==> src/rtl/sint_integ_pkg.sv <==
// Shared helpers for the signed delta integrator: overflow modes, output
// register states and width-generic sign-extend / saturation-limit functions.
package sint_integ_pkg;

    localparam int WRAP = 0;
    localparam int SAT  = 1;

    typedef enum logic {
        EMPTY = 1'b0,
        FULL  = 1'b1
    } out_state_t;

    // Sign-extend the low w bits of v to 64 bits; callers cast to the width they need.
    function automatic logic [63:0] sext(input logic [63:0] v, input int w);
        logic [63:0] r;
        r = v;
        for (int i = w; i < 64; i++) begin
            r[i] = v[w-1];
        end
        return r;
    endfunction

    function automatic logic [63:0] sat_max(input int w);
        return (64'(1) << (w - 1)) - 64'(1);
    endfunction

    function automatic logic [63:0] sat_min(input int w);
        return ~sat_max(w);
    endfunction

endpackage

==> src/rtl/sint_sat_add.sv <==
// Combinational signed add of an ACC_WIDTH base and a WIDTH delta, with
// wrap or clamp on overflow and an overflow indication.
module sint_sat_add
    import sint_integ_pkg::*;
#(
    parameter int WIDTH     = 3,
    parameter int ACC_WIDTH = 8,
    parameter int SATURATE  = WRAP
) (
    input  logic [ACC_WIDTH-1:0] base,
    input  logic [WIDTH-1:0]     delta,
    output logic [ACC_WIDTH-1:0] sum,
    output logic                 ovf
);

    logic [ACC_WIDTH:0] base_x;
    logic [ACC_WIDTH:0] delta_x;
    logic [ACC_WIDTH:0] full;

    assign base_x  = {base[ACC_WIDTH-1], base};
    assign delta_x = (ACC_WIDTH+1)'(sext(64'(delta), WIDTH));
    assign full    = base_x + delta_x;

    // The top bit of the widened sum is the true sign; disagreement with the
    // next bit means the result does not fit in ACC_WIDTH.
    assign ovf = full[ACC_WIDTH] ^ full[ACC_WIDTH-1];

    always_comb begin
        sum = full[ACC_WIDTH-1:0];
        if (SATURATE == SAT && ovf) begin
            sum = full[ACC_WIDTH] ? ACC_WIDTH'(sat_min(ACC_WIDTH))
                                  : ACC_WIDTH'(sat_max(ACC_WIDTH));
        end
    end

endmodule

==> src/rtl/sint_delta_integrator.sv <==
// Rebuilds a signed running value from a stream of deltas, with a one-entry
// output register, sticky overflow flag and synchronous preload.
//
//   state | meaning
//   EMPTY | out_value already consumed (or never written); in_ready=1
//   FULL  | out_value holds an unconsumed result; held while out_ready=0
module sint_delta_integrator
    import sint_integ_pkg::*;
#(
    parameter int WIDTH     = 3,
    parameter int ACC_WIDTH = 8,
    parameter int SATURATE  = WRAP
) (
    input  logic                 CLK,
    input  logic                 ASYNCRESETN,
    input  logic                 in_valid,
    output logic                 in_ready,
    input  logic [WIDTH-1:0]     in_delta,
    input  logic                 load,
    input  logic [ACC_WIDTH-1:0] load_value,
    output logic                 out_valid,
    input  logic                 out_ready,
    output logic [ACC_WIDTH-1:0] out_value,
    output logic                 overflow
);

    out_state_t           state;
    logic [ACC_WIDTH-1:0] acc;
    logic [ACC_WIDTH-1:0] base;
    logic [ACC_WIDTH-1:0] sum;
    logic                 ovf;
    logic                 accept;

    assign out_valid = (state == FULL);
    assign in_ready  = !out_valid || out_ready;
    assign accept    = in_valid && in_ready;
    assign base      = load ? load_value : acc;

    sint_sat_add #(
        .WIDTH     (WIDTH),
        .ACC_WIDTH (ACC_WIDTH),
        .SATURATE  (SATURATE)
    ) u_add (
        .base  (base),
        .delta (in_delta),
        .sum   (sum),
        .ovf   (ovf)
    );

    always_ff @(posedge CLK or negedge ASYNCRESETN) begin
        if (!ASYNCRESETN) begin
            state     <= EMPTY;
            acc       <= '0;
            out_value <= '0;
            overflow  <= 1'b0;
        end else if (accept) begin
            state     <= FULL;
            acc       <= sum;
            out_value <= sum;
            // A load restarts the sticky history, so only this sum can set it.
            overflow  <= load ? ovf : (overflow | ovf);
        end else begin
            if (load) begin
                acc      <= load_value;
                overflow <= 1'b0;
            end
            if (state == FULL && out_ready) begin
                state <= EMPTY;
            end
        end
    end

endmodule

==> config.mk <==
export PLATFORM = ihp-sg13g2
export DESIGN_NAME = sint_delta_integrator
export DESIGN_NICKNAME = d
export VERILOG_FILES = /design/src/rtl/sint_integ_pkg.sv /design/src/rtl/sint_sat_add.sv /design/src/rtl/sint_delta_integrator.sv
export SDC_FILE = /design/constraint.sdc
export NUM_CORES = 1
export LEC_CHECK = 0
export ABC_AREA = 1
export BUFFER_PORTS_ARGS = -buffer_cell sg13g2_buf_2
export CELL_PAD_IN_SITES_DETAIL_PLACEMENT = 0
export CELL_PAD_IN_SITES_GLOBAL_PLACEMENT = 1
export CORE_MARGIN = 20
export CORE_UTILIZATION = 35
export CTS_BUF_LIST = sg13g2_buf_16
export CTS_CLUSTER_SIZE = 4
export DETAILED_ROUTE_END_ITERATION = 16
export PLACE_DENSITY_LB_ADDON = 0.08
export SLEW_MARGIN = 20
export SYNTH_ARGS = -nofsm -noshare
export SYNTH_HDL_FRONTEND = slang
export SYNTH_HIERARCHICAL = 1
export SYNTH_SLANG_ARGS = --single-unit
==> constraint.sdc <==
create_clock -name CLK -period 5.2 [get_ports CLK]
set_clock_uncertainty 0.1 [all_clocks]
set_input_delay 1.04 -clock CLK [delete_from_list [all_inputs] [get_ports CLK]]
set_output_delay 1.04 -clock CLK [all_outputs]
set_load 0.02 [all_outputs]
==> ihp-sg13g2_excerpts/config.mk <==
# From ihp-sg13g2/config.mk (excerpt)
# A value set with ?= is a default, which the design's own settings replace.
export DONT_USE_CELLS += \
sg13g2_lgcp_1 \
sg13g2_sighold \
sg13g2_slgcp_1 \
sg13g2_dfrbp_2
export CORE_MARGIN ?= 17.5
export PLACE_DENSITY ?= 0.65
export MIN_ROUTING_LAYER    ?= Metal2
export MAX_ROUTING_LAYER    ?= Metal5
==> ihp-sg13g2_excerpts/tech.lef <==
# From ihp-sg13g2/lef/sg13g2_tech.lef (excerpt)
LAYER Metal1
  TYPE ROUTING ;
  DIRECTION HORIZONTAL ;
  PITCH 0.42 ;
  WIDTH 0.16 ;
END Metal1
LAYER Metal2
  TYPE ROUTING ;
  DIRECTION VERTICAL ;
  PITCH 0.48 ;
  WIDTH 0.20 ;
END Metal2
LAYER Metal3
  TYPE ROUTING ;
  DIRECTION HORIZONTAL ;
  PITCH 0.42 ;
  WIDTH 0.20 ;
END Metal3
LAYER Metal4
  TYPE ROUTING ;
  DIRECTION VERTICAL ;
  PITCH 0.48 ;
  WIDTH 0.20 ;
END Metal4
LAYER Metal5
  TYPE ROUTING ;
  DIRECTION HORIZONTAL ;
  PITCH 0.42 ;
  WIDTH 0.20 ;
END Metal5
# From ihp-sg13g2/lef/sg13g2_stdcell.lef (excerpt)
SITE CoreSite
  CLASS CORE ;
  SIZE 0.48 BY 3.78 ;
END CoreSite
==> ihp-sg13g2_excerpts/setRC.tcl <==
# From ihp-sg13g2/setRC.tcl (excerpt)
# Resistance in kohm and capacitance in pF, per um of wire. Final timing uses extracted values instead.
set_layer_rc -layer Metal2 -resistance 2.53519E-03 -capacitance 1.69121E-04
set_layer_rc -layer Metal3 -resistance 1.54329E-03 -capacitance 1.82832E-04
set_layer_rc -layer Metal4 -resistance 6.31424E-04 -capacitance 1.66454E-04
set_layer_rc -layer Metal5 -resistance 6.84051E-04 -capacitance 8.57431E-05
set_wire_rc -signal -resistance 2.07259E-03 -capacitance 1.73072E-04
set_wire_rc -clock -resistance 2.48603E-03 -capacitance 1.44812E-04
==> ihp-sg13g2_excerpts/cells.lib <==
/* An excerpt, not the whole library; the values are those that the flow read. Cells: for some kinds
   of gate, the type with the most total area after synthesis (run 1). Some cells of the worst setup
   path after layout (run 1) are included. Some of that path's arcs have their delay table, in full.
   Other cells, attributes and tables are omitted. */
/* ihp-sg13g2/lib/sg13g2_stdcell_typ_1p20V_25C.lib */
library (sg13g2_stdcell_typ_1p20V_25C) {
  delay_model : table_lookup;
  capacitive_load_unit (1,pf);
  leakage_power_unit : "1pW";
  time_unit : "1ns";
  voltage_unit : "1V";
  input_threshold_pct_fall : 50;
  input_threshold_pct_rise : 50;
  nom_temperature : 25;
  nom_voltage : 1.2;
  output_threshold_pct_fall : 50;
  output_threshold_pct_rise : 50;
  slew_lower_threshold_pct_fall : 20;
  slew_lower_threshold_pct_rise : 20;
  slew_upper_threshold_pct_fall : 80;
  slew_upper_threshold_pct_rise : 80;
  operating_conditions (sg13g2_stdcell_typ_1p20V_25C) {
    process : 1;
    temperature : 25;
    voltage : 1.2;
  }
  lu_table_template (TIMING_DELAY_7x7ds1) {
    variable_1 : input_net_transition;
    variable_2 : total_output_net_capacitance;
  }
  cell (sg13g2_buf_1) {
    area : 7.2576;
    pin (X) {
      direction : "output";
      function : "A";
      max_capacitance : 0.3;
      timing () {
        related_pin : "A";
        timing_sense : positive_unate;
        timing_type : combinational;
        cell_rise (TIMING_DELAY_7x7ds1) {
          index_1 ("0.0186, 0.0966, 0.174, 0.3294, 0.6408, 1.263, 2.5074");
          index_2 ("0.001, 0.0234, 0.039, 0.0648, 0.108, 0.18, 0.3");
          values ( \
            "0.0497009, 0.115315, 0.158891, 0.230819, 0.350969, 0.551218, 0.884669", \
            "0.0829743, 0.149228, 0.192875, 0.26469, 0.385024, 0.585176, 0.91895", \
            "0.103788, 0.170779, 0.214343, 0.286279, 0.406452, 0.606907, 0.940268", \
            "0.132908, 0.202704, 0.246186, 0.317797, 0.437829, 0.63809, 0.971759", \
            "0.172056, 0.249008, 0.292117, 0.363637, 0.483223, 0.683356, 1.01661", \
            "0.224761, 0.315172, 0.358203, 0.429152, 0.5489, 0.747993, 1.08054", \
            "0.295565, 0.406667, 0.45348, 0.525325, 0.64542, 0.845755, 1.1786" \
          );
        }
      }
    }
    pin (A) {
      direction : "input";
      capacitance : 0.00226339;
      rise_capacitance : 0.00229273;
      fall_capacitance : 0.00223405;
    }
  }
  cell (sg13g2_dfrbpq_1) {
    area : 48.9888;
    cell_leakage_power : 510.516;
    pin (Q) {
      direction : "output";
      function : "IQ";
      max_capacitance : 0.3;
    }
    pin (CLK) {
      direction : "input";
      capacitance : 0.00276968;
      rise_capacitance : 0.00296935;
      fall_capacitance : 0.00253673;
    }
    pin (D) {
      direction : "input";
      capacitance : 0.00141962;
      rise_capacitance : 0.00140953;
      fall_capacitance : 0.00142972;
    }
    pin (RESET_B) {
      direction : "input";
      capacitance : 0.00508666;
      rise_capacitance : 0.00509659;
      fall_capacitance : 0.00507838;
    }
    ff (IQ,IQN) {
      clear : "RESET_B'";
      clocked_on : "CLK";
      next_state : "D";
    }
  }
  cell (sg13g2_nand2_1) {
    area : 7.2576;
    cell_leakage_power : 81.2456;
    pin (Y) {
      direction : "output";
      function : "!(A*B)";
      max_capacitance : 0.3;
    }
    pin (A) {
      direction : "input";
      capacitance : 0.00288593;
      rise_capacitance : 0.00292764;
      fall_capacitance : 0.00284422;
    }
    pin (B) {
      direction : "input";
      capacitance : 0.00297812;
      rise_capacitance : 0.00309603;
      fall_capacitance : 0.0028602;
    }
  }
  cell (sg13g2_nand2_2) {
    area : 10.8864;
    pin (Y) {
      direction : "output";
      function : "!(A*B)";
      max_capacitance : 0.6;
      timing () {
        related_pin : "A";
        timing_sense : negative_unate;
        timing_type : combinational;
        cell_rise (TIMING_DELAY_7x7ds1) {
          index_1 ("0.0186, 0.0966, 0.174, 0.3294, 0.6408, 1.263, 2.5074");
          index_2 ("0.001, 0.0468, 0.078, 0.1296, 0.216, 0.36, 0.6");
          values ( \
            "0.0204448, 0.0866931, 0.130066, 0.201709, 0.321519, 0.521535, 0.854174", \
            "0.0389719, 0.129352, 0.17423, 0.246253, 0.366263, 0.566894, 0.898911", \
            "0.0479238, 0.162963, 0.213153, 0.287989, 0.408361, 0.608127, 0.94122", \
            "0.0586559, 0.215349, 0.278572, 0.365618, 0.493871, 0.696396, 1.0294", \
            "0.0700427, 0.290943, 0.376267, 0.490198, 0.644725, 0.866484, 1.20814", \
            "0.0791267, 0.387389, 0.510154, 0.665455, 0.870482, 1.14542, 1.53377", \
            "0.0791996, 0.503868, 0.678895, 0.90381, 1.19155, 1.56492, 2.05927" \
          );
        }
      }
    }
    pin (A) {
      direction : "input";
      capacitance : 0.00559162;
      rise_capacitance : 0.00568422;
      fall_capacitance : 0.00549903;
    }
    pin (B) {
      direction : "input";
      capacitance : 0.00571313;
      rise_capacitance : 0.00595231;
      fall_capacitance : 0.00547395;
    }
  }
  cell (sg13g2_xor2_1) {
    area : 14.5152;
    cell_leakage_power : 184.817;
    pin (X) {
      direction : "output";
      function : "(A^B)";
      max_capacitance : 0.3;
    }
    pin (A) {
      direction : "input";
      capacitance : 0.00574527;
      rise_capacitance : 0.00581365;
      fall_capacitance : 0.00567688;
    }
    pin (B) {
      direction : "input";
      capacitance : 0.00513561;
      rise_capacitance : 0.00521677;
      fall_capacitance : 0.00505445;
    }
  }
}
Word level (Yosys, flattened, before mapping)
Index checks and enable logic that the tools add are counted.

storage, ports and cells
  input bits = 16
  output and inout port bits = 11
  register bits = 18

operators by class
  multiplexer cells = 7
  reductions and logical operators = 6
  $add $sub $neg = 1
  bitwise gates (word level) = 2

operator list
  operator              number
  2-to-1 mux 8 bit      2
  adder 8 x 3 -> 9 bit  1
  2-to-1 mux 1 bit      5
  nonzero test 2 bit    2
  logical AND 1 bit     2
  logical NOT 1 bit     1
  logical OR 1 bit      1
  OR 1 bit              1
  XOR 1 bit             1

Longest topological paths before layout
Gate-level depths: netlist (run 1).

  word-level depth = 6
  gate-level depth with buffers = 16
  gate-level depth less buffers = 15

Modules after synthesis
The synthesis (run 1) kept the hierarchy.

by module, submodules not included
  module                 times used  area an instance (um2)  cells an instance  sequential area each (um2)
  sint_delta_integrator  1           1576.7                  94                 881.8
  sint_sat_add           1           453.6                   45                 0.0

Worst setup path after synthesis (run 1)
No wires, ideal clock.

  path kind = in2out
  from = in out_ready
  to = out in_ready
  arrival = 1.235 ns
  cell stages on the path = 3
  path slack = 2.825 ns
  required time = 4.060 ns
  cell sequence = inv_1 > nand2_2 > buf_4

between the ends
  longest elaborated chain between the ends = 1

ends and longest elaborated chain
  item                line                         RTL
  start: declaration  sint_delta_integrator.sv:22  input logic out_ready,
  logical OR 1 bit    sint_delta_integrator.sv:35  assign in_ready = !out_valid || out_ready;
  end: declaration    sint_delta_integrator.sv:17  output logic in_ready,

No other way between the ends.

Final worst setup path (run 1)
  from = in load
  to = reg acc[6]

between the ends
  longest elaborated chain between the ends = 3

ends and longest elaborated chain
  item                    line                         RTL
  start: declaration      sint_delta_integrator.sv:19  input logic load,
  2-to-1 mux 8 bit        n/a
  via base[0]             sint_delta_integrator.sv:29  logic [ACC_WIDTH-1:0] base;
  adder 8 x 3 -> 9 bit    sint_sat_add.sv:22           assign full = base_x + delta_x;
  via sum[6]              sint_delta_integrator.sv:30  logic [ACC_WIDTH-1:0] sum;
  2-to-1 mux 8 bit        sint_delta_integrator.sv:56  end else if (accept) begin
  end signal: assignment  sint_delta_integrator.sv:58  acc <= sum;
  end signal: assignment  sint_delta_integrator.sv:64  acc <= load_value;
  end: declaration        sint_delta_integrator.sv:28  logic [ACC_WIDTH-1:0] acc;

The timed path passes the listed nets, and every way through them passes these cells.
A chain may end at the register's enable or synchronous reset.

Use of the excerpt's cells after synthesis (run 1)
cells by type
  library cell      number  total area (um2)
  dfrbpq_1          18      881.8
  nand2_1           51      370.1
  nand2_2           23      250.4
  xor2_1            10      145.2
  other types (10)  37      382.8
  total             139     2030.3

Slew, load and delay along the final worst setup path (run 1)
Loads are pin plus wire capacitance. Wire resistance can move a delay away from a plain table lookup.

start of the path
  path kind = in2reg
  arrival at the input port = 1.0400 ns

arc by arc
  library cell  arc    transitions  wire delay to the input (ns)  input transition (ns)  fanout  load (pF)  arc delay (ns)  arrival at the output (ns)
  buf_2         A->X   rise->rise   0.0000                        0.0001                 2       0.0094     0.0599          1.0999
  buf_1         A->X   rise->rise   0.0000                        0.0294                 8       0.0430     0.1741          1.2740
  nand2_1       A->Y   rise->fall   0.0009                        0.1801                 1       0.0039     0.0843          1.3592
  nand2_1       B->Y   fall->rise   0.0000                        0.0612                 3       0.0174     0.0941          1.4533
  nand2_2       B->Y   rise->fall   0.0002                        0.0871                 2       0.0102     0.0769          1.5304
  o21ai_1       A1->Y  fall->rise   0.0000                        0.0472                 2       0.0117     0.1526          1.6830
  nand2_1       A->Y   rise->fall   0.0002                        0.1464                 1       0.0066     0.0931          1.7763
  nand2_2       A->Y   fall->rise   0.0001                        0.0686                 3       0.0146     0.0566          1.8329
  nor2b_1       A->Y   rise->fall   0.0002                        0.0473                 1       0.0039     0.0376          1.8707
  nor2_1        B->Y   fall->rise   0.0000                        0.0267                 2       0.0094     0.0879          1.9586
  nand3_1       A->Y   rise->fall   0.0001                        0.0936                 1       0.0040     0.0879          2.0466
  nand2_1       A->Y   fall->rise   0.0000                        0.0710                 1       0.0070     0.0578          2.1045
  xor2_1        B->X   rise->rise   0.0001                        0.0467                 1       0.0092     0.1332          2.2377
  nand3_1       C->Y   rise->fall   0.0001                        0.1052                 2       0.0120     0.1544          2.3923
  nand2_1       B->Y   fall->rise   0.0001                        0.1309                 1       0.0020     0.0625          2.4549

at the end point
  arrival = 2.4549 ns
  required time = 5.1110 ns
  path slack = 2.6561 ns

==> results of run 1 <==
report_power, final:
| group | switching (uW) | internal [uW] |
|---|---|---|
| Sequential | 9.30 | 226 |
| Clock | 46.7 | 141 |
| Combinational | 55.8 | 39.8 |
| Total | 112 | 407 |
worst min path at each step:
| stage | to | from | cells past startpoint | slack (ps) |
|---|---|---|---|---|
| floorplan | out_value[0] | out_value[0] | 2 | 230 |
| global placement | out_value[5] | out_value[5] | 2 | 180 |
| detailed placement | out_value[4] | out_value[4] | 2 | 180 |
| CTS | out_value[4] | out_value[4] | 2 | 190 |
| global route | out_value[4] | out_value[4] | 2 | 200 |
| finish | out_value[2] | out_value[2] | 2 | 190 |
cells in the mapped netlist (all sizes together):
library cell / n / area [sq um]
inv: 4 / 23.6
nor2: 5 / 36.3
nand2b: 1 / 9.07
nor2b: 3 / 27.2
dfrbpq: 18 / 882
buf: 5 / 109
nand2: 74 / 621
xor2: 10 / 145
nand3: 14 / 127
o21ai: 4 / 36.3
xnor2: 1 / 14.5
sequential cells by signal, indices dropped and copies added (netlist names):
signal     flops
overflow       1
out_value      8
acc            8
out_valid      1
critical path: stages:
cell and delay, ps:
buf_2 60, buf_1 170, nand2_1 80, nand2_1 90, nand2_2 80, o21ai_1 150
nand2_1 90, nand2_2 60, nor2b_1 40, nor2_1 90, nand3_1 90, nand2_1 60
xor2_1 130, nand3_1 150, nand2_1 60
layout make-up:
cell class | count | area [sq um]
fill | 353 | 2990
multi-input combinational | 112 | 1020
inverter | 4 | 23.6
clock inverter | 2 | 10.9
clock buffer | 5 | 227
timing repair buffer | 35 | 301
sequential | 18 | 882
stage by stage:
step	power, uW	util [%]	cells
after floorplan	304	-	139
after global placement	335	40.8	169
after detailed placement	334	40.8	169
after CTS	523	45.2	176
after global routing	542	45.2	176
final	519	45.2	176
layer usage:
layer   share of wire, %  routed length (microns)  up-vias
Metal1                 -                        -      519
Metal2                54                     2110      407
Metal3                46                     1800        2
Metal4              0.31                       12        0
Metal5                 0                        0        -
cells by family (layout without fill, tap and decap cells):
| family | Yosys count | after routing | share of synthesized area [%] |
|---|---|---|---|
| AO/OA/AOI/OAI | 4 | 4 | 1.79 |
| XOR/XNOR | 11 | 11 | 7.86 |
| buffers and inverters | 9 | 46 | 6.52 |
| flip-flops | 18 | 18 | 43.4 |
| AND/OR/NAND/NOR | 97 | 97 | 40.4 |
==> summary.txt, run 1 <==
Run status
  – Status: finished, final reports clean

STA
  – Pins Over Slew Limit: 0
  – Tmin final: 2540 ps
  – Max-fanout violation count: 0
  – Post-route setup slack: 2660 ps
  – Final Hold Viols: 0
  – Hold WS: roughly 190 ps
  – Slew HR: around 90%
  – Setup TNS: 0 ps
  – Final setup viols: 0
  – Worst-margin pin slew: 243 ps
  – Tcrit/Tclk final: just under 50%
  – Fmax: 393 MHz
  – RSZ-0062 raised after global routing: no

Global route
  – First-pass GRT wire length: 6360 microns
  – GR peak layer: Metal2
  – GR Util Metal2: 10.7%
  – Maximum number of pins on one net before global-route repair: 9
  – Gr ovfl total: 0
  – Vias in the first global route: 985
  – Initial antenna violation count: 0
  – GR Util All Layers: 4.32%
  – GR Layer Usage Metal4: 0%
  – Metal3 usage: 7.03%

Finish
  – Diodes inserted: 0
  – Most frequent cells in the layout: nand2_1 (51), buf_2 (26), nand2_2 (23)
  – Most common cell after layout, fill and taps aside: nand2_1
  – Ratio of cells with drive above 1 in the final layout: 31.3%
  – P&R area growth vs syn: 21.2%
  – Final Cell Area: 2460 sq um
  – Nets@finish: 192

CTS
  – Worst skew pair latency: roughly 130 ps
  – Resized Gates After CTS: 0
  – CTS root buf: buf_16
  – CTS buffer count: 5
  – Maximum clock insertion buffer count: 2
  – Register clock-pin slew on the reported worst setup and hold paths: 20 ps
  – CTS Sinks: 18
  – TritonCTS clock tree: built
  – Hold-fix buffers, CTS: 0
  – Setup bufs post-CTS: 0
  – H-tree depth: 2

Critical path
  – Crit path kind: in2reg
  – Worst R2R Start: acc[0]
  – Worst setup startpoint: load
  – Worst Path Required: 5110 ps
  – Reg-to-Reg End: acc[6]
  – Crit path to: acc[6]
  – FF-to-FF setup slack: 3670 ps
  – Worst setup EP type: flip-flop
  – Worst Path Max Fanout: 8
  – CP Data Arrival Time: 2450 ps
  – CP Launch Type: primary input
  – R2R depth: 13

Pwr
  – Pwr dens: 211 nW/um^2
  – Maximum VDD drop: 2.67 mV
  – Lkg Pwr: 0.200 uW

Detailed routing
  – Detailed Route Iter0 Violations: 35
  – WL per Instance: 22.3 microns
  – Vias/cell: between 5 and 6
  – Via count: slightly above 900
  – ANT nets after route: 0
  – Total Routed Length: roughly 4000 microns
  – 1st-pass router iterations: 4
  – DRC Markers: 0

Floorplan
  – IO Pins: 27
  – Die Wd: 116 microns
  – Initial Util: 37.3%
  – Site Rows: 19
  – Die Footprint: 13,500 sq um
  – Core Area: between 5000 and 6000 sq um
  – Die height: ~120 microns
  – # Taps: 0

Yosys
  – Area of the mapped netlist: 2030 sq um
  – Syn nets: about 160
  – Syn Inst Count: roughly 140
  – Synth Register Bits: 18
  – Register area share after synthesis: 43.4%
  – Syn Area/Cell: between 10 and 15 sq um
  – Yosys warns: 4
  – Synth unique cells: 14

Placement
  – GP Congestion: 0.513
  – Cell Area, Placed: 2220 sq um
  – Post-place setup slack: roughly 2500 ps
  – Port buffer count: 26
  – DP HPWL: between 3000 and 4000 microns

Run
  – Max cap viols: 0

Worst hold path
  – Hold Path Class: reg2reg
Power figures use the tool's default switching activity.
==> run 2, diff against run 1 <==
--- a/config.mk
+++ b/config.mk
@@ -5,7 +5,7 @@
 export SDC_FILE = /design/constraint.sdc
 export NUM_CORES = 1
 export LEC_CHECK = 0
-export ABC_AREA = 1
+export ABC_AREA = 0
 export BUFFER_PORTS_ARGS = -buffer_cell sg13g2_buf_2
 export CELL_PAD_IN_SITES_DETAIL_PLACEMENT = 0
 export CELL_PAD_IN_SITES_GLOBAL_PLACEMENT = 1
==> constraint.sdc (replaced) <==
create_clock -name CLK -period 2.6 [get_ports CLK]
set_clock_uncertainty 0.1 [all_clocks]
set_input_delay 0.52 -clock CLK [delete_from_list [all_inputs] [get_ports CLK]]
set_output_delay 0.52 -clock CLK [all_outputs]
set_load 0.02 [all_outputs]
==> run 2 against run 1 <==
Against the previous run:
- synthesized cell count is 36% lower
- register-to-register slack worse by 2500 ps
- clock-buffer cell count did not move
- worst hold slack improved by 1.2 ps
- sequential share of layout area is 2.2 points higher
- critical path depth is 7 lower
- first-iteration DRC count is 34% lower
- core utilization increased by 1.8 points
- sequential power rose by 110%
- final area down 5.8%
- die area shrank 5.4%
- largest cell class unchanged
- largest power group unchanged
- highest routed layer unchanged
==> summary.txt, run 2 <==
Run status
  – Status: finished, final reports clean (unchanged)

Global route
  – Vias in the first global route: 810 (was 985)
  – Gr ovfl total: 0 (unchanged)
  – Initial antenna violation count: 0 (unchanged)
  – GR Util All Layers: 3.82% (was 4.32%)
  – Maximum number of pins on one net before global-route repair: 9 (unchanged)
  – First-pass GRT wire length: 5030 microns (was 6360 microns)

STA
  – Tcrit/Tclk final: a little under three quarters
  – Max-fanout violation count: 0 (unchanged)
  – Fmax: around 540 MHz
  – Post-route setup slack: 743 ps (was 2660 ps)
  – Worst-margin pin slew: 241 ps (was 243 ps)
  – Setup TNS: 0 ps (unchanged)
  – Final setup viols: 0 (unchanged)
  – Slew HR: 90.4% (was 90.3%)
  – Tmin final: ~1900 ps
  – RSZ-0062 raised after global routing: no (unchanged)
  – Final Hold Viols: 0 (unchanged)
  – Hold WS: 186 ps (was 185 ps)
  – Pins Over Slew Limit: 0 (unchanged)

CTS
  – Worst skew pair latency: 130 ps (about the same)
  – CTS root buf: buf_16 (unchanged)
  – Maximum clock insertion buffer count: 2 (unchanged)
  – Setup bufs post-CTS: 0 (unchanged)
  – Register clock-pin slew on the reported worst setup and hold paths: 20 ps (about the same)
  – CTS Sinks: 18 (unchanged)
  – CTS buffer count: 5 (unchanged)
  – Resized Gates After CTS: 0 (unchanged)
  – Hold-fix buffers, CTS: 0 (unchanged)
  – TritonCTS clock tree: built (unchanged)
  – H-tree depth: 2 (unchanged)

Placement
  – GP Congestion: 0.481 (was 0.513)
  – DP HPWL: 2540 microns (was 3160 microns)
  – Port buffer count: 26 (unchanged)
  – Placed Cells: 117 (was 169)
  – Post-place setup slack: 596 ps (was 2520 ps)

Critical path
  – CP Launch Type: primary input (unchanged)
  – Worst Path Required: 2510 ps (was 5110 ps)
  – Slowest cell on crit path: mux2_1 (was buf_1)
  – CP cell instances: buf_2 > buf_1 > mux2_1 > nand2b_1 > nor4_1 > a22oi_1 > xnor2_1 > mux2_2 (was buf_2 > buf_1 > nand2_1 > nand2_1 > nand2_2 > o21ai_1 > nand2_1 > nand2_2 > nor2b_1 > nor2_1 > nand3_1 > nand2_1 > xor2_1 > nand3_1 > nand2_1)
  – Worst setup EP type: flip-flop (unchanged)
  – FF-to-FF setup slack: 1200 ps (was 3670 ps)
  – Crit path kind: in2reg (unchanged)
  – Worst Path Max Fanout: 7 (was 8)
  – CP Buf/Inv Count: 2 (unchanged)
  – CP Data Arrival Time: 1770 ps (was 2450 ps)
  – Delay-heaviest family, CP: multiplexers (was simple AND/OR/NAND/NOR gates)
  – Worst path max stage delay: 270 ps (was 170 ps)

Detailed routing
  – Metal2 WL: 1830 microns (was 2110 microns)
  – 1st-pass router iterations: 4 (unchanged)
  – Metal4 wire len: 19 microns (was 12 microns)
  – Detailed Route Iter0 Violations: 23 (was 35)
  – Total Routed Length: 3160 microns (was 3920 microns)
  – DRC Markers: 0 (unchanged)
  – Metal3 WL: 1310 microns (was 1800 microns)
  – WL per Instance: 25.5 microns (was 22.3 microns)
  – Vias/cell: 5.81 (was 5.27)
  – ANT nets after route: 0 (unchanged)
  – Via count: 721 (was 928)

Yosys
  – Synth area leaders: dfrbpq_1 (47%), mux2_1 (19%), mux2_2 (6.4%) (was dfrbpq_1 (43%), nand2_1 (18%), nand2_2 (12%))
  – Synth top cells by count: mux2_1 (20), dfrbpq_1 (18), xnor2_1 (7) (was nand2_1 (51), nand2_2 (23), dfrbpq_1 (18))
  – Ys flop type: dfrbpq_1 (unchanged)
  – Yosys top cell by area: dfrbpq_1 (unchanged)
  – Syn Inst Count: 89 (was 139)
  – Most frequent cell after synthesis: mux2_1 (was nand2_1)
  – Syn nets: 105 (was 155)
  – Synth unique cells: 24 (was 14)
  – Yosys warns: 4 (unchanged)
  – Synth Register Bits: 18 (unchanged)
  – Area of the mapped netlist: 1870 sq um (was 2030 sq um)
  – Yosys top cell area share: 47.3% (was 43.4%)
  – Register area share after synthesis: 47.3% (was 43.4%)
  – Syn Area/Cell: 21.0 sq um (was 14.6 sq um)

Floorplan
  – Die Wd: 113 microns (was 116 microns)
  – IO Pins: 27 (unchanged)
  – # Taps: 0 (unchanged)
  – Core Area: 4930 sq um (was 5450 sq um)
  – Die height: 113 microns (was 116 microns)
  – Die Footprint: 12,800 sq um (was 13,500 sq um)
  – Initial Util: 37.8% (was 37.3%)
  – Site Rows: 18 (was 19)

Pwr
  – Maximum VDD drop: 1.51 mV (was 2.67 mV)
  – Pwr dens: 465 nW/um^2 (was 211 nW/um^2)
  – Lkg Pwr: 0.180 uW (was 0.200 uW)

Finish
  – Most common cell after layout, fill and taps aside: buf_2 (was nand2_1)
  – Ratio of cells with drive above 1 in the final layout: 33.1% (was 31.3%)
  – Fin cells: 124 (was 176)
  – Fillers: 287 (was 353)
  – Area of the multi-input gates: 905 sq um (was 1020 sq um)
  – Regs by FF count: acc (8), out_value (8) (unchanged)
  – P&R area growth vs syn: 24.3% (was 21.2%)
  – Reg area: 882 sq um (unchanged)
  – Most frequent cells in the layout: buf_2 (26), mux2_1 (20), dfrbpq_1 (18) (was nand2_1 (51), buf_2 (26), nand2_2 (23))
  – Nets@finish: 140 (was 192)
  – Diodes inserted: 0 (unchanged)

Worst hold path
  – Hold Path Class: reg2reg (unchanged)

Run
  – Max cap viols: 0 (unchanged)
==> run 2: cell count changes in the layout (fill, tap and decap cells not counted), moves of 3 or more <==
cell / delta
nand2_1: -49
nand2_2: -22
mux2_1: +20
nand3_1: -12
xor2_1: -8
mux2_2: +6
xnor2_1: +6
buf_1: -4
a22oi_1: +3
nor2b_1: -3
==> run 2: metal layers <==
metal | GRT usage, % | vias up | share of wire (%)
Metal1 | - | 398 | -
Metal2 | 9.39 | 315 | 58
Metal3 | 6.26 | 8 | 42
Metal4 | 0 | 0 | 0.60
Metal5 | 0 | - | 0
==> run 2: area by class of cell <==
class	count	share of cell area (%)
clock inverter	2	0.469
sequential	18	38.0
clock buffer	5	9.78
multi-input combinational	64	39.0
inverter	4	0.939
timing repair buffer	31	11.7
==> run 2: power by group <==
group	internal [uW]	switching, uW
Sequential	470	17.6
Combinational	111	104
Clock	282	93.2
==> run 2: path summary, 6_finish.rpt <==
check                            startpoint      endpoint  cells after the start
max in group asynchronous       ASYNCRESETN  out_value[2]                      2
worst max register to register       acc[0]  out_value[4]                      6
worst min-delay path               overflow      overflow                      2
worst max-delay path                   load  out_value[7]                      8
min in group asynchronous       ASYNCRESETN     out_valid                      1
worst min register to register     overflow      overflow                      2
==> run 2: tightest hold or removal path, delay by kind of cell, from the launching register on <==
kind	cells	cell delay [ps]
buffers and inverters	1	30
AO/OA/AOI/OAI	1	50
flip-flops	1	170
==> run 2: cells by family (layout without fill, tap and decap cells) <==
kind of cell    count (synthesis)  count (layout)  synth area share [%]
mux                            26              26                  25.9
xor+xnor                        9               9                  7.00
flops                          18              18                  47.3
simple gates                   23              23                  12.5
compound gates                  6               6                  3.20
buf+inv                         7              42                  4.18
==> run 2: metrics by stage <==
| step | total power (uW) | utilization (%) | instance area, sq um |
|---|---|---|---|
| after floorplan | 646 | - | 1870 |
| after global placement | 710 | 42.2 | 2080 |
| after detailed placement | 709 | 42.2 | 2080 |
| after CTS | 1090 | 47.0 | 2320 |
| after global routing | 1120 | 47.0 | 2320 |
| final | 1080 | 47.0 | 2320 |
==> run 3, diff against run 2 <==
--- a/config.mk
+++ b/config.mk
@@ -5,7 +5,7 @@
 export SDC_FILE = /design/constraint.sdc
 export NUM_CORES = 1
 export LEC_CHECK = 0
-export ABC_AREA = 0
+export ABC_AREA = 1
 export BUFFER_PORTS_ARGS = -buffer_cell sg13g2_buf_2
 export CELL_PAD_IN_SITES_DETAIL_PLACEMENT = 0
 export CELL_PAD_IN_SITES_GLOBAL_PLACEMENT = 1
==> constraint.sdc (replaced) <==
create_clock -name CLK -period 1.8 [get_ports CLK]
set_clock_uncertainty 0.1 [all_clocks]
set_input_delay 0.36 -clock CLK [delete_from_list [all_inputs] [get_ports CLK]]
set_output_delay 0.36 -clock CLK [all_outputs]
set_load 0.02 [all_outputs]
==> run 3 against run 2 <==
Against the previous run:
- non-clock buffer count grew 12
- largest cell class unchanged
- die area rose by 5.7%
- worst setup slack worse by 560 ps
- clock power up 43%
- via count grew 31%
==> summary.txt, run 3 (synthesis gave the netlist of run 1 again) <==
Run status
  – Status: finished, final reports clean (unchanged)

Critical path
  – CP cell instances: buf_4 > inv_4 > nand2_1 > nand2_2 > nor2_2 > o21ai_1 > nand2_1 > nand2_2 > nand3_1 > nand2_2 > nand3_1 > buf_1 > nand3_1 > nand2_1 > nand3_1 > nand2_2 (was buf_2 > buf_1 > mux2_1 > nand2b_1 > nor4_1 > a22oi_1 > xnor2_1 > mux2_2)
  – FF-to-FF setup slack: 350 ps (was 1200 ps)
  – Worst path max stage delay: 130 ps (was 270 ps)
  – Worst Path Required: 1710 ps (was 2510 ps)
  – CP Launch Type: primary input (unchanged)
  – Slowest cell on crit path: o21ai_1 (was mux2_1)
  – CP Data Arrival Time: 1530 ps (was 1770 ps)
  – Worst Path Max Fanout: 6 (was 7)
  – Crit path kind: in2reg (unchanged)
  – Worst setup EP type: flip-flop (unchanged)

Finish
  – Reg area: 882 sq um (unchanged)
  – Most frequent cells in the layout: nand2_1 (48), nand2_2 (26), buf_2 (25) (was buf_2 (26), mux2_1 (20), dfrbpq_1 (18))
  – Most common cell after layout, fill and taps aside: nand2_1 (was buf_2)
  – Diodes inserted: 0 (unchanged)
  – Final Util: 46.7% (was 47.0%)
  – Ratio of cells with drive above 1 in the final layout: 32.1% (was 33.1%)
  – Area of the multi-input gates: 1030 sq um (was 905 sq um)
  – Fillers: 358 (was 287)
  – Regs by FF count: acc (8), out_value (8) (unchanged)
  – Nets@finish: 200 (was 140)
  – P&R area growth vs syn: 25.2% (was 24.3%)

CTS
  – CTS root buf: buf_16 (unchanged)
  – Hold-fix buffers, CTS: 0 (unchanged)
  – TritonCTS clock tree: built (unchanged)
  – CTS buffer count: 5 (unchanged)
  – Worst skew pair latency: 130 ps (about the same)
  – Maximum clock insertion buffer count: 2 (unchanged)
  – H-tree depth: 2 (unchanged)
  – CTS Sinks: 18 (unchanged)
  – Register clock-pin slew on the reported worst setup and hold paths: 20 ps (about the same)

STA
  – Slew HR: 92.4% (was 90.4%)
  – Final Hold Viols: 0 (unchanged)
  – Final setup viols: 0 (unchanged)
  – Max-fanout violation count: 0 (unchanged)
  – Tmin final: 1620 ps
  – Post-route setup slack: 180 ps (was 743 ps)
  – Fmax: 617 MHz
  – Worst-margin pin slew: 191 ps (was 241 ps)
  – Tcrit/Tclk final: 90.0%
  – Pins Over Slew Limit: 0 (unchanged)

Detailed routing
  – WL per Instance: 20.7 microns (was 25.5 microns)
  – ANT nets after route: 0 (unchanged)
  – 1st-pass router iterations: 4 (unchanged)
  – Vias/cell: 5.14 (was 5.81)
  – DRC Markers: 0 (unchanged)
  – Via count: 945 (was 721)
  – Total Routed Length: 3810 microns (was 3160 microns)
  – Detailed Route Iter0 Violations: 38 (was 23)

Global route
  – Maximum number of pins on one net before global-route repair: 9 (unchanged)
  – First-pass GRT wire length: 6210 microns (was 5030 microns)
  – Vias in the first global route: 986 (was 810)
  – Initial antenna violation count: 0 (unchanged)
  – Gr ovfl total: 0 (unchanged)
  – GR Util All Layers: 4.09% (was 3.82%)

Pwr
  – Lkg Pwr: 0.193 uW (was 0.180 uW)
  – Sw Pwr: 320 uW (was 215 uW)
  – Internal Pwr Total: 1180 uW (was 863 uW)
  – Pwr dens: 592 nW/um^2 (was 465 nW/um^2)
  – Switch share: 21.3% (was 19.9%)
  – Combinational power share: 19.1% (was 20.0%)
  – Sequential Power Share: 45.2% (about the same)
  – Maximum VDD drop: 6.66 mV (was 1.51 mV)
  – Proportion of power drawn by the clock network: 35.7% (was 34.8%)

Floorplan
  – Site Rows: 19 (was 18)
  – Core Area: 5450 sq um (was 4930 sq um)
  – Die Footprint: 13,500 sq um (was 12,800 sq um)
  – Die height: 116 microns (was 113 microns)
  – Initial Util: 37.3% (was 37.8%)
  – IO Pins: 27 (unchanged)
  – # Taps: 0 (unchanged)
  – Die Wd: 116 microns (was 113 microns)

Placement
  – Post-place setup slack: -58.7 ps (was 596 ps)
  – DP HPWL: 3180 microns (was 2540 microns)
  – GP Congestion: 0.512 (was 0.481)
  – Port buffer count: 26 (unchanged)

Worst hold path
  – Hold Path Class: reg2reg (unchanged)

Run
  – Max cap viols: 0 (unchanged)
==> run 3: what timing repair did <==
item                                    in CTS  in global routing
endpoints found under the setup margin       0                  5
setup buffers                                0                  1
resized for setup                            0                  6
==> run 3: power groups by stage <==
stage,logic (uW),clock network (uW),registers [uW]
3_3_place_gp,288,0,683
5_1_grt,322,557,686
6_report,287,537,679
4_1_cts,289,543,680
2_1_floorplan,167,0,709
3_5_place_dp,289,0,683
==> run 3: layout make-up <==
cell class / instances / share of cell area [%]
flip-flops and latches: 18 / 34.7
inverters: 4 / 1.07
repair buffers: 43 / 14.3
clock buffers: 5 / 8.92
multi-input cells: 112 / 40.5
clock inverters: 2 / 0.428
==> run 3: through the flow <==
step                      setup TNS, ps  instance area, sq um  instances  hold slack [ps]  power, uW
final                                 0                  2540        184              181       1500
after global routing              -13.3                  2540        184              196       1560
after CTS                             0                  2510        183              186       1510
after detailed placement           -110                  2270        176              179        971
after global placement                0                  2270        176              176        971
after floorplan                       0                  2030        139              227        877
==> run 3: per-layer routing <==
layer	vias up	track usage, %	routed length [microns]
Metal1	537	-	-
Metal5	-	0	0
Metal2	404	10.2	2080
Metal3	4	6.61	1700
Metal4	0	0	25
==> run 3: final timing paths <==
kind                              startpoint           end  cells past startpoint
max in group asynchronous        ASYNCRESETN  out_value[1]                      2
worst max register to register        acc[0]        acc[7]                     14
worst max-delay path                    load        acc[7]                     16
worst min register to register  out_value[0]  out_value[0]                      2
worst min-delay path            out_value[0]  out_value[0]                      2
min in group asynchronous        ASYNCRESETN        acc[5]                      1
==> run 3: worst max-delay path, delay by kind of cell <==
kind	cells	cell delay, ps
and+or+nand+nor	12	810
AOI/OAI and AO/OA	1	130
buffers and inverters	3	220
